<file path="src/rtl/cdb_arbiter_if.sv">
// cdb_arbiter_if: FU completion requests toward the arbiter and the registered CDB broadcast back.
interface cdb_arbiter_if #(
  parameter int NUM_REQ = 8,
  parameter int ORDER_W = 64,
  parameter int FU_ID_W = $clog2(NUM_REQ)
);
  logic                       flush;
  logic [NUM_REQ-1:0]         req_valid;
  logic [NUM_REQ*5-1:0]       req_rd;
  logic [NUM_REQ*32-1:0]      req_data;
  logic [NUM_REQ*ORDER_W-1:0] req_order;
  logic [NUM_REQ-1:0]         req_ready;
  logic                       cdb_valid;
  logic [FU_ID_W-1:0]         cdb_fu_id;
  logic [4:0]                 cdb_rd;
  logic [31:0]                cdb_data;
  logic                       starve_pulse;
  modport master (
    output flush, req_valid, req_rd, req_data, req_order,
    input  req_ready, cdb_valid, cdb_fu_id, cdb_rd, cdb_data, starve_pulse
  );
  modport slave (
    input  flush, req_valid, req_rd, req_data, req_order,
    output req_ready, cdb_valid, cdb_fu_id, cdb_rd, cdb_data, starve_pulse
  );
endinterface

</file>
<file path="src/rtl/cdb_arbiter.sv">
// cdb_arbiter: oldest-first CDB arbiter with an aging override that bounds how long any FU can lose.
module cdb_arbiter #(
  parameter int NUM_REQ  = 8,
  parameter int ORDER_W  = 64,
  parameter int MAX_WAIT = 4
) (
  input logic         clk,
  input logic         rst,
  cdb_arbiter_if.slave bus
);
  localparam int FU_ID_W = $clog2(NUM_REQ);
  localparam int CNT_W   = $clog2(MAX_WAIT + 1);
  logic [NUM_REQ-1:0][CNT_W-1:0] r_wait_cnt;
  logic                          r_cdb_valid;
  logic                          r_starve;
  logic [FU_ID_W-1:0]            r_fu_id;
  logic [4:0]                    r_rd;
  logic [31:0]                   r_data;
  logic                          w_age_hit;
  logic [FU_ID_W-1:0]            w_age_idx;
  logic                          w_old_hit;
  logic [FU_ID_W-1:0]            w_old_idx;
  logic [ORDER_W-1:0]            w_old_tag;
  logic                          w_gnt;
  logic [FU_ID_W-1:0]            w_gnt_idx;
  logic [NUM_REQ-1:0]            w_ready;
  // Descending scan leaves the lowest aged index; strict < keeps the lowest index on equal tags.
  always_comb begin
    w_age_hit = 1'b0;
    w_age_idx = '0;
    w_old_hit = 1'b0;
    w_old_idx = '0;
    w_old_tag = '0;
    for (int i = NUM_REQ - 1; i >= 0; i--) begin
      if (bus.req_valid[i] && r_wait_cnt[i] == CNT_W'(MAX_WAIT)) begin
        w_age_hit = 1'b1;
        w_age_idx = FU_ID_W'(i);
      end
    end
    for (int i = 0; i < NUM_REQ; i++) begin
      if (bus.req_valid[i] && (!w_old_hit || bus.req_order[i*ORDER_W +: ORDER_W] < w_old_tag)) begin
        w_old_hit = 1'b1;
        w_old_idx = FU_ID_W'(i);
        w_old_tag = bus.req_order[i*ORDER_W +: ORDER_W];
      end
    end
  end
  assign w_gnt     = !rst && !bus.flush && (w_age_hit || w_old_hit);
  assign w_gnt_idx = w_age_hit ? w_age_idx : w_old_idx;
  always_comb begin
    w_ready = '0;
    if (w_gnt) w_ready[w_gnt_idx] = 1'b1;
  end
  always_ff @(posedge clk) begin
    if (rst) begin
      r_cdb_valid <= 1'b0;
      r_starve    <= 1'b0;
      r_fu_id     <= '0;
      r_rd        <= '0;
      r_data      <= '0;
    end else begin
      r_cdb_valid <= w_gnt;
      r_starve    <= w_gnt && w_age_hit;
      if (w_gnt) begin
        r_fu_id <= w_gnt_idx;
        r_rd    <= bus.req_rd[w_gnt_idx*5 +: 5];
        r_data  <= bus.req_data[w_gnt_idx*32 +: 32];
      end
    end
  end
  always_ff @(posedge clk) begin
    for (int i = 0; i < NUM_REQ; i++) begin
      if (rst || bus.flush || !bus.req_valid[i] || w_ready[i])
        r_wait_cnt[i] <= '0;
      else if (r_wait_cnt[i] != CNT_W'(MAX_WAIT))
        r_wait_cnt[i] <= r_wait_cnt[i] + CNT_W'(1);
    end
  end
  assign bus.req_ready    = w_ready;
  assign bus.cdb_valid    = r_cdb_valid;
  assign bus.cdb_fu_id    = r_fu_id;
  assign bus.cdb_rd       = r_rd;
  assign bus.cdb_data     = r_data;
  assign bus.starve_pulse = r_starve;
endmodule

</file>
<file path="src/flat_wrapper.sv">
// flat-port wrapper written by rule: the top's interface ports become plain ports
module cdb_arbiter_flat 
#(
  parameter int NUM_REQ  = 8,
  parameter int ORDER_W  = 64,
  parameter int MAX_WAIT = 4
)
  (clk, rst, bus_flush, bus_req_valid, bus_req_rd, bus_req_data, bus_req_order, bus_req_ready, bus_cdb_valid, bus_cdb_fu_id, bus_cdb_rd, bus_cdb_data, bus_starve_pulse);
  cdb_arbiter_if #(.NUM_REQ(NUM_REQ), .ORDER_W(ORDER_W)) bus_i ();
  input logic clk;
  input logic rst;
  input wire logic [$bits(bus_i.flush)-1:0] bus_flush;
  input wire logic [$bits(bus_i.req_valid)-1:0] bus_req_valid;
  input wire logic [$bits(bus_i.req_rd)-1:0] bus_req_rd;
  input wire logic [$bits(bus_i.req_data)-1:0] bus_req_data;
  input wire logic [$bits(bus_i.req_order)-1:0] bus_req_order;
  output wire logic [$bits(bus_i.req_ready)-1:0] bus_req_ready;
  output wire logic [$bits(bus_i.cdb_valid)-1:0] bus_cdb_valid;
  output wire logic [$bits(bus_i.cdb_fu_id)-1:0] bus_cdb_fu_id;
  output wire logic [$bits(bus_i.cdb_rd)-1:0] bus_cdb_rd;
  output wire logic [$bits(bus_i.cdb_data)-1:0] bus_cdb_data;
  output wire logic [$bits(bus_i.starve_pulse)-1:0] bus_starve_pulse;
  assign bus_i.flush = bus_flush;
  assign bus_i.req_valid = bus_req_valid;
  assign bus_i.req_rd = bus_req_rd;
  assign bus_i.req_data = bus_req_data;
  assign bus_i.req_order = bus_req_order;
  assign bus_req_ready = bus_i.req_ready;
  assign bus_cdb_valid = bus_i.cdb_valid;
  assign bus_cdb_fu_id = bus_i.cdb_fu_id;
  assign bus_cdb_rd = bus_i.cdb_rd;
  assign bus_cdb_data = bus_i.cdb_data;
  assign bus_starve_pulse = bus_i.starve_pulse;
  cdb_arbiter #(.NUM_REQ(NUM_REQ), .ORDER_W(ORDER_W), .MAX_WAIT(MAX_WAIT)) u_core (.clk(clk), .rst(rst), .bus(bus_i));
endmodule
</file>
<file path="config.mk">
export PLATFORM = ihp-sg13g2
export DESIGN_NAME = cdb_arbiter_flat
export DESIGN_NICKNAME = d
export VERILOG_FILES = /design/src/rtl/cdb_arbiter_if.sv /design/src/rtl/cdb_arbiter.sv /design/src/flat_wrapper.sv
export SDC_FILE = /design/constraint.sdc
export NUM_CORES = 1
export LEC_CHECK = 0
export ABC_AREA = 1
export BUFFER_PORTS_ARGS = -buffer_cell sg13g2_buf_2
export CELL_PAD_IN_SITES_DETAIL_PLACEMENT = 2
export CELL_PAD_IN_SITES_GLOBAL_PLACEMENT = 2
export CORE_MARGIN = 22
export CORE_UTILIZATION = 30
export CTS_BUF_LIST = sg13g2_buf_4 sg13g2_buf_8
export CTS_CLUSTER_SIZE = 5
export DETAILED_ROUTE_END_ITERATION = 10
export PLACE_DENSITY_LB_ADDON = 0.1
export SLEW_MARGIN = 25
export SYNTH_ARGS = -nofsm -noshare
export SYNTH_HDL_FRONTEND = slang
export SYNTH_SLANG_ARGS = --single-unit
</file>
<file path="constraint.sdc">
create_clock -name clk -period 27.7 [get_ports clk]
set_input_delay 1.385 -clock clk [delete_from_list [all_inputs] [get_ports clk]]
set_output_delay 1.385 -clock clk [all_outputs]
set_load 0.01 [all_outputs]
</file>
==> key figures, run 1 <==
Synth
  – Mapped Area: 40,100 µm²
  – Fraction of the yosys area taken by sequential cells: 8.06%
  – Ys flop type: dfrbpq_1
  – Synth Warn #: 1
  – Mapped Avg Cell Area: 10.4 µm²
  – Synth Instances: 3,858
  – Yosys reg bits: 66
  – Netlist cell types: 42

Routing
  – First-pass DRT Iterations: 5
  – Drt via density: 5.80
  – Routed Antenna Nets: 0
  – Iter 0 DRT Violations: 1,503
  – Via Count: 28,200
  – Detailed-route wire length: 173 mm
  – # DRC: 0
  – WL/cell: 35.5 µm

Global route
  – Total GRT Usage: 12.9%
  – Initial antenna violation count: 1
  – Vias in the first global route: 29,900
  – Largest net degree at the start of global routing: 17
  – First-pass GRT wire length: 241 mm
  – Grt ovf: 0

Timing
  – WHS: 0.273 ns
  – Skew final: 0.00733 ns
  – Max Transition Viols Final: 0
  – FMAX: 0.0522 GHz
  – Max-fanout violation count: 1
  – Worst-margin pin slew: 0.364 ns
  – Post-route minimum period: 19.17 ns
  – Setup TNS: 0 ns
  – Final Cycle Share: 69.2%
  – RSZ-0062 raised after global routing: false
  – Final setup margin: 8.53 ns
  – Rel. slew slack: 85.5%
  – Final Hold Vio Count: 0
  – Setup Viol. Count Final: 0

Cells and area
  – Area grow syn2layout: 12.6%
  – ANT cells: 0
  – Fraction of layout cells with a size suffix above 1: 27.6%
  – Final #Nets: 5,680
  – Fillers: 10,500

Clock tree
  – CTS Hold Buffers Added: 0
  – Post-CTS Setup Inserts: 0
  – Post-cts resize count: 0
  – Worst-path clk slew: 0.03 ns
  – Root buf cell: buf_8
  – CTS tree: done
  – Worst-skew pair later-pin latency: 0.24 ns
  – CTS sink cnt: 66
  – CTS Buf Count: 17
  – H-tree Lvls: 4
  – Clk buf depth: 2

Placement
  – Port Buffers: 868
  – Post-Place Setup Slack: 8.45 ns
  – Placed wire-length estimate: 160 mm
  – Final GP Congestion: 0.590

Setup path
  – Slowest CP cell: a21oi_1
  – Crit path kind: in -> out
  – Crit Path Max Fanout: 8
  – Worst R2R Path Depth: 18
  – WP data required: 26.31 ns
  – Crit path DAT: 17.79 ns
  – R2R Setup Slk: 24.71 ns
  – CP dominant cell by count: buf_1
  – CP endpoint kind: output pin
  – Critical Path Source Type: input pin
  – CP max stage delay: 0.24 ns
  – RR Endpoint: u_core.bus.cdb_data[7]
  – Worst r2r src: u_core.r_wait_cnt[18]

Die
  – Starting density of the core: 30.3%
  – Io pins: 869
  – Rows: 96
  – Die width: 410 µm
  – Die height: 410 µm
  – Core footprint: 133,000 µm²
  – Die Footprint: 168,000 µm²
  – # Taps: 0

Flow run
  – Max-cap violation count: 0

Run status
  – Failing checks: max-fanout violations
  – Outcome: finished, violations left

Hold path
  – Hold Path Class: reg -> reg
  – Hold Path Stages: 1
  – Min-Delay Endpoint: u_core.r_wait_cnt[3]
  – HP Start: u_core.r_wait_cnt[3]

Power and ir drop
  – Lkg Pwr: 5430 nW
  – Max VDD drop: 0.796 mV
  – Pwr dens: 20.7 nW/µm²
-- sequential cells by signal (all words and copies together) (netlist names) --
name / count
u_core.bus.cdb_fu_id: 3
u_core.bus.cdb_rd: 5
u_core.bus.starve_pulse: 1
u_core.bus.cdb_valid: 1
u_core.bus.cdb_data: 32
u_core.r_wait_cnt: 24
-- report_power, final --
group | switching [mW] | total (mW) | internal [mW]
combinational | 0.442 | 0.689 | 0.246
clock | 0.0314 | 0.0823 | 0.0461
sequential | 0.00656 | 0.163 | 0.156
total | 0.480 | 0.934 | 0.448
-- per-layer routing --
metal	wire length, µm	global-route usage, %	vias up
Metal4	3610	0.0479	2
Metal2	93000	32.4	13300
Metal3	76300	20.3	402
Metal1	-	-	14600
Metal5	21	0	-
-- stage by stage --
stage               total power [mW]  instance area, µm²  instances  util, %
floorplan                      0.735               40600       3923        -
global placement               0.842               44700       4842     33.7
detailed placement             0.854               44700       4842     33.7
CTS                            0.934               45200       4873     34.1
global route                    1.02               45200       4873     34.1
finish                         0.934               45200       4873     34.1
-- synth_stat cells (72+ instances only) --
master    number  share of area, %
nand2b_1     125               2.8
nand3_1      282               6.4
nor2_1       437               7.9
buf_16        72               8.1
nand2_1      878                16
inv_1        340               4.6
o21ai_1      443                10
nor3_1        77               1.7
nand2_2      267               7.2
buf_8         72               4.2
a22oi_1      112               3.0
a21oi_1      128               2.9
-- cell usage in the layout, fill, tap and decap left out, drive strengths merged --
cell / count
and3: 8
buf: 1118
inv: 370
nand3b: 30
a21oi: 151
tiehi: 66
xor2: 11
nand4: 24
a21o: 64
nor3: 112
and2: 45
nand2: 1145
dfrbpq: 66
nor2: 456
a221oi: 13
o21ai: 443
nor4: 40
or2: 46
nor2b: 108
nand3: 282
or3: 1
nand2b: 148
xnor2: 14
a22oi: 112
-- final cells by class --
type	instances	area [µm²]	area share [%]
clock buffers	17	401	0.887
multi-input cells	3253	29400	65.2
tie cells	66	479	1.06
flip-flops and latches	66	3230	7.16
inverters	356	1990	4.40
clock inverters	14	76.2	0.169
repair buffers	1101	9570	21.2
-- worst max-delay path: cells and delay by family --
kind | cells | cell delay (ns)
AO/OA/AOI/OAI | 14 | 1.68
buffers and inverters | 44 | 7.44
AND/OR/NAND/NOR | 81 | 7.30
-- worst max path at each step --
| stage | start | to | slack [ns] | cells after the start |
|---|---|---|---|---|
| 6_report | bus_req_valid[0] | bus_req_ready[6] | 8.53 | 139 |
| 3_3_place_gp | bus_req_valid[0] | bus_req_ready[6] | 9.19 | 139 |
| 4_1_cts | bus_req_valid[0] | bus_req_ready[6] | 8.39 | 143 |
| 2_1_floorplan | bus_req_valid[0] | bus_req_ready[0] | 15.78 | 123 |
| 5_1_grt | bus_req_valid[0] | bus_req_ready[6] | 6.60 | 142 |
| 3_5_place_dp | bus_req_valid[0] | bus_req_ready[6] | 8.45 | 143 |
-- kinds of logic (layout without fill, tap and decap cells) --
kind of cell,count (synthesis),after routing,synth area share [%]
AO/OA/AOI/OAI,783,783,19.3
flip-flops,66,66,8.06
AND/OR/NAND/NOR,2445,2445,53.2
other,1,66,0.0181
buffers and inverters,538,1488,18.6
XOR/XNOR,25,25,0.904
No activity file was read; power rests on OpenSTA's default activity.
==> inputs of run 2 (changes only) <==
==> constraint.sdc (replaced) <==
create_clock -name clk -period 19.35 [get_ports clk]
set_input_delay 0.9675 -clock clk [delete_from_list [all_inputs] [get_ports clk]]
set_output_delay 0.9675 -clock clk [all_outputs]
set_load 0.01 [all_outputs]
==> run 2 against run 1 <==
The run still ends with max-fanout violations unresolved. Setup slack lost 6.3 ns. Global-route usage grew 0.11 points. Flip-flop and latch count is the same. Clock power grew 41%. Register-to-register slack lost 8.5 ns. Sequential power grew 43%. Wire length grew 0.83%. Total power grew 44%. Highest routed layer unchanged.
==> key figures, run 2 (synthesized netlist as in run 1, its figures left out) <==
Placement
  – Cells after DPL: 4,839 (-0.062%)
  – Final GP Congestion: 0.592 (+0.29%)
  – Port Buffers: 868 (unchanged)
  – Placed wire-length estimate: 161 mm (+0.98%)

Global route
  – First-pass GRT wire length: 243 mm (+0.59%)
  – Total GRT Usage: 13.0% (+0.11 points)
  – Vias in the first global route: 30,000 (+0.34%)
  – Initial antenna violation count: 3 (+2)
  – Grt ovf: 0 (unchanged)
  – Largest net degree at the start of global routing: 17 (unchanged)

Routing
  – First-pass DRT Iterations: 5 (unchanged)
  – Metal4 WL: 3.09 mm (-14%)
  – Iter 0 DRT Violations: 1,539 (+2.4%)
  – WL/cell: 35.8 µm (+0.89%)
  – Via Count: 28,200 (-0.19%)
  – # DRC: 0 (unchanged)
  – Metal3 WL: 77.9 mm (+2.0%)
  – Drt via density: 5.79 (-0.13%)
  – Metal2 WL: 93.3 mm (+0.34%)
  – Detailed-route wire length: 174 mm (+0.83%)
  – Routed Antenna Nets: 0 (unchanged)

Timing
  – Setup Viol. Count Final: 0 (unchanged)
  – RSZ-0062 raised after global routing: false
  – Max-fanout violation count: 1 (unchanged)
  – Skew final: 0.00699 ns (-0.000342 ns)
  – Worst-margin pin slew: 0.415 ns (+0.0512 ns)
  – WHS: 0.272 ns (-0.00107 ns)
  – Setup TNS: 0 ns (unchanged)
  – Rel. slew slack: 83.5% (-2.0 points)
  – FMAX: 0.0583 GHz
  – Max Transition Viols Final: 0 (unchanged)
  – Post-route minimum period: 17.15 ns
  – Final Hold Vio Count: 0 (unchanged)
  – Final Cycle Share: 88.6%

Die
  – Die width: 410 µm (unchanged)
  – Rows: 96 (unchanged)
  – Die Footprint: 168,000 µm² (unchanged)
  – # Taps: 0 (unchanged)
  – Core footprint: 133,000 µm² (unchanged)
  – Starting density of the core: 30.3% (unchanged)
  – Die height: 410 µm (unchanged)
  – Io pins: 869 (unchanged)

Cells and area
  – Largest register FFs: 32 (unchanged)
  – ANT cells: 0 (unchanged)
  – Layout Utilization: 34.1% (about the same)
  – Fraction of layout cells with a size suffix above 1: 27.6% (about the same)
  – Area grow syn2layout: 12.5% (about the same)
  – Most common cell after layout, fill and taps aside: nand2_1
  – Post-route non-filler standard cell count: 4,870 (-0.062%)
  – Fillers: 10,500 (-0.25%)
  – Final #Nets: 5,677 (-0.053%)
  – Most frequent cells in the layout: nand2_1 (878), buf_2 (868), o21ai_1 (443)

Clock tree
  – Post-CTS Setup Inserts: 0 (unchanged)
  – Post-cts resize count: 0 (unchanged)
  – CTS sink cnt: 66 (unchanged)
  – CTS Hold Buffers Added: 0 (unchanged)
  – CTS tree: done
  – Root buf cell: buf_8
  – CTS Buf Count: 17 (unchanged)
  – Worst-path clk slew: 0.03 ns (about the same)
  – H-tree Lvls: 4 (unchanged)
  – Worst-skew pair later-pin latency: 0.24 ns (about the same)
  – Clk buf depth: 2 (unchanged)

Power and ir drop
  – Lkg Pwr: 5430 nW (+0.10%)
  – Max VDD drop: 3.70 mV (+370%)
  – Pwr dens: 29.7 nW/µm² (+44%)

Setup path
  – CP dominant cell by count: buf_1
  – CP endpoint kind: output pin
  – Critical Path Source Type: input pin
  – Crit Path Max Fanout: 8 (unchanged)
  – WP data required: 18.38 ns (-7.93 ns)
  – Slowest CP cell: buf_1
  – CP max stage delay: 0.28 ns (+0.04 ns)
  – Worst path top cell family by delay: buffers and inverters
  – Crit path DAT: 16.18 ns (-1.61 ns)
  – Crit path kind: in -> out
  – WP buf/inv: 39 (-11%)

Hold path
  – Hold Path Class: reg -> reg

Run status
  – Failing checks: max-fanout violations
  – Outcome: finished, violations left

Flow run
  – Max-cap violation count: 0 (unchanged)
[run 2: cell count changes in the layout (fill, tap and decap cells not counted)]
cell and change:
buf_1 -3
[run 2: routing by layer]
metal | GRT usage [%] | part of all wire (%) | vias up
Metal1 | - | - | 14600
Metal2 | 32.2 | 54 | 13200
Metal3 | 20.8 | 45 | 366
Metal4 | 0.123 | 1.8 | 12
Metal5 | 0 | 0.049 | -
[run 2: power breakdown]
| part | internal [mW] | switching (mW) |
|---|---|---|
| Clock | 0.0661 | 0.0454 |
| Sequential | 0.224 | 0.00968 |
| Combinational | 0.352 | 0.640 |
[run 2: final timing paths]
kind / startpoint / endpoint / slack (ns) / depth (start not counted)
setup / recovery: bus_req_valid[0] / bus_req_ready[1] / 2.20 / 131
hold / removal: u_core.r_wait_cnt[0] / u_core.r_wait_cnt[0] / 0.27 / 1
setup reg to reg: u_core.r_wait_cnt[18] / u_core.bus.cdb_data[4] / 16.22 / 21
hold reg to reg: u_core.r_wait_cnt[0] / u_core.r_wait_cnt[0] / 0.27 / 1
[run 2: cell type report]
class / instances / area [µm²] / area share, %
Clock inverter: 14 / 76.2 / 0.169
Timing Repair Buffer: 1098 / 9540 / 21.1
Inverter: 356 / 1990 / 4.40
Sequential cell: 66 / 3230 / 7.16
Tie cell: 66 / 479 / 1.06
Multi-Input combinational cell: 3253 / 29400 / 65.2
Clock buffer: 17 / 401 / 0.888
[run 2: per-stage QoR]
| step | setup WS, ns | power, mW | cell area (µm²) |
|---|---|---|---|
| floorplan | 8.26 | 1.05 | 40600 |
| global placement | 2.67 | 1.21 | 44700 |
| detailed placement | 2.01 | 1.23 | 44700 |
| CTS | 2.09 | 1.34 | 45200 |
| global route | 0.309 | 1.46 | 45200 |
| finish | 2.20 | 1.34 | 45200 |
==> inputs of run 3 (changes only) <==
--- a/config.mk
+++ b/config.mk
@@ -7,14 +7,11 @@
 export LEC_CHECK = 0
 export ABC_AREA = 1
 export BUFFER_PORTS_ARGS = -buffer_cell sg13g2_buf_2
-export CELL_PAD_IN_SITES_DETAIL_PLACEMENT = 2
-export CELL_PAD_IN_SITES_GLOBAL_PLACEMENT = 2
 export CORE_MARGIN = 22
 export CORE_UTILIZATION = 30
 export CTS_BUF_LIST = sg13g2_buf_4 sg13g2_buf_8
 export CTS_CLUSTER_SIZE = 5
 export DETAILED_ROUTE_END_ITERATION = 10
-export PLACE_DENSITY_LB_ADDON = 0.1
 export SLEW_MARGIN = 25
 export SYNTH_ARGS = -nofsm -noshare
 export SYNTH_HDL_FRONTEND = slang
==> run 3 against run 2 <==
The run still ends with max-fanout violations unresolved. Wire length is 11% lower. Global-route usage shrank 1.6 points. Setup slack worse by 0.53 ns. First-iteration DRC count increased by 47%. Die area unchanged. Sequential power is essentially flat. Design area about the same. Combinational power decreased by 4.1%. Highest routed layer unchanged.
==> key figures, run 3 (synthesized netlist as in run 1, its figures left out) <==
Timing
  – Final Cycle Share: 91.4% (+2.8 points)
  – Final Hold Vio Count: 0 (unchanged)
  – Final setup margin: 1.67 ns (-0.532 ns)
  – Setup Viol. Count Final: 0 (unchanged)
  – Worst-margin pin slew: 0.398 ns (-0.0171 ns)
  – WHS: 0.271 ns (-0.00142 ns)
  – Rel. slew slack: 84.1% (+0.68 points)
  – Post-route minimum period: 17.68 ns (+0.532 ns)
  – Setup TNS: 0 ns (unchanged)
  – RSZ-0062 raised after global routing: false
  – Max-fanout violation count: 1 (unchanged)
  – FMAX: 0.0566 GHz (-3.0%)
  – Skew final: 0.00752 ns (+0.000530 ns)
  – Max Transition Viols Final: 0 (unchanged)

Setup path
  – Worst R2R Path Depth: 17 (-19%)
  – RR Endpoint: u_core.bus.cdb_rd[0]
  – Worst r2r src: u_core.r_wait_cnt[6]
  – R2R Setup Slk: 16.58 ns (+0.36 ns)
  – Worst Setup EP: bus_req_ready[2]
  – CP dominant cell by count: buf_1
  – CP endpoint kind: output pin
  – Crit Path Max Fanout: 8 (unchanged)
  – Crit. Startpoint: bus_req_valid[0]
  – CP max stage delay: 0.22 ns (-0.06 ns)
  – Crit path DAT: 16.71 ns (+0.53 ns)
  – Critical Path Source Type: input pin
  – Slowest CP cell: nor4_1
  – WP data required: 18.38 ns (about the same)
  – Crit path kind: in -> out

Routing
  – Via Count: 29,500 (+4.5%)
  – Metal3 WL: 73.1 mm (-6.2%)
  – Routed Antenna Nets: 0 (unchanged)
  – Metal2 WL: 71.8 mm (-23%)
  – Metal4 WL: 10.4 mm (+240%)
  – Detailed-route wire length: 156 mm (-11%)
  – Drt via density: 6.05 (+4.5%)
  – # DRC: 0 (unchanged)
  – First-pass DRT Iterations: 5 (unchanged)
  – Iter 0 DRT Violations: 2,263 (+47%)
  – WL/cell: 32.0 µm (-11%)

Cells and area
  – Final #Nets: 5,678 (+0.018%)
  – Area grow syn2layout: 12.6% (about the same)
  – Largest register FFs: 32 (unchanged)
  – Design Area, Final: 45,200 µm² (about the same)
  – Most common cell after layout, fill and taps aside: nand2_1
  – ANT cells: 0 (unchanged)
  – Fraction of layout cells with a size suffix above 1: 27.7% (+0.056 points)
  – Most frequent cells in the layout: nand2_1 (878), buf_2 (870), o21ai_1 (443)

Global route
  – Largest net degree at the start of global routing: 17 (unchanged)
  – Initial antenna violation count: 19 (+16)
  – Total GRT Usage: 11.4% (-1.6 points)
  – First-pass GRT wire length: 213 mm (-12%)
  – Vias in the first global route: 27,200 (-9.5%)
  – Grt ovf: 0 (unchanged)

Placement
  – Placed Area: 44,700 µm² (about the same)
  – Post-Place Setup Slack: 1.81 ns (-0.201 ns)
  – Final GP Congestion: 0.645 (+9.0%)
  – Port Buffers: 868 (unchanged)
  – Placed wire-length estimate: 143 mm (-11%)

Flow run
  – Max-cap violation count: 0 (unchanged)

Run status
  – Failing checks: max-fanout violations
  – Outcome: finished, violations left

Clock tree
  – CTS tree: done
  – CTS sink cnt: 66 (unchanged)
  – CTS Hold Buffers Added: 0 (unchanged)
  – Root buf cell: buf_8
  – CTS Buf Count: 17 (unchanged)
  – Post-CTS Setup Inserts: 0 (unchanged)
  – H-tree Lvls: 4 (unchanged)
  – Worst-path clk slew: 0.03 ns (about the same)
  – Worst-skew pair later-pin latency: 0.23 ns (about the same)
  – Clk buf depth: 2 (unchanged)

Die
  – # Taps: 0 (unchanged)
  – Starting density of the core: 30.3% (unchanged)
  – Rows: 96 (unchanged)
  – Die height: 410 µm (unchanged)
  – Io pins: 869 (unchanged)
  – Die Footprint: 168,000 µm² (unchanged)
  – Core footprint: 133,000 µm² (unchanged)
  – Die width: 410 µm (unchanged)

Power and ir drop
  – Lkg Pwr: 5580 nW (+2.8%)
  – Max VDD drop: 1.22 mV (-67%)
  – Overall power: 1.30 mW (-3.0%)
  – Pwr dens: 28.8 nW/µm² (-3.0%)

Hold path
  – Hold Path Class: reg -> reg
-- run 3: cell types whose count changed in the layout (fill, tap and decap cells not counted), sizes merged --
| cell | delta |
|---|---|
| buf | +1 |
-- run 3: worst min-delay path by stage --
stage / start / cells past startpoint / endpoint
floorplan: u_core.r_wait_cnt[0] / 1 / u_core.r_wait_cnt[0]
global placement: u_core.r_wait_cnt[0] / 1 / u_core.r_wait_cnt[0]
detailed placement: u_core.r_wait_cnt[0] / 1 / u_core.r_wait_cnt[0]
CTS: u_core.r_wait_cnt[0] / 1 / u_core.r_wait_cnt[0]
global route: u_core.r_wait_cnt[0] / 1 / u_core.r_wait_cnt[0]
finish: u_core.r_wait_cnt[6] / 1 / u_core.r_wait_cnt[6]
-- run 3: worst max-delay path: cells and delay by family --
| family | cells | cell delay [ns] |
|---|---|---|
| simple gates | 91 | 7.73 |
| buf+inv | 44 | 7.09 |
| compound gates | 10 | 0.93 |
-- run 3: layer usage --
layer   vias up  GRT usage [%]  part of all wire (%)
Metal5        -         0.0874                  0.50
Metal2    13400           26.6                    46
Metal3     1409           19.3                    47
Metal1    14600              -                     -
Metal4       74          0.484                   6.6
-- run 3: power by group --
part           switching, mW  internal [mW]
clock network         0.0452         0.0661
logic                  0.601          0.351
registers             0.0100          0.224
total                  0.656          0.641
-- run 3: what timing repair did --
item	CTS	global route
gates resized for setup	0	2
endpoints found under the hold margin	0	0
endpoints found under the setup margin	0	1
-- run 3: layout make-up --
class	count	area, µm²
fillers	9465	87400
multi-input cells	3253	29400
repair buffers	1099	9560
flip-flops and latches	66	3230
inverters	356	1990
tie cells	66	479
clock buffers	17	401
clock inverters	14	76.2
-- run 3: through the flow --
step | cells | util [%]
finish | 4871 | 34.1
floorplan | 3923 | -
detailed placement | 4840 | 33.7
CTS | 4871 | 34.1
global placement | 4840 | 33.7
global route | 4871 | 34.1
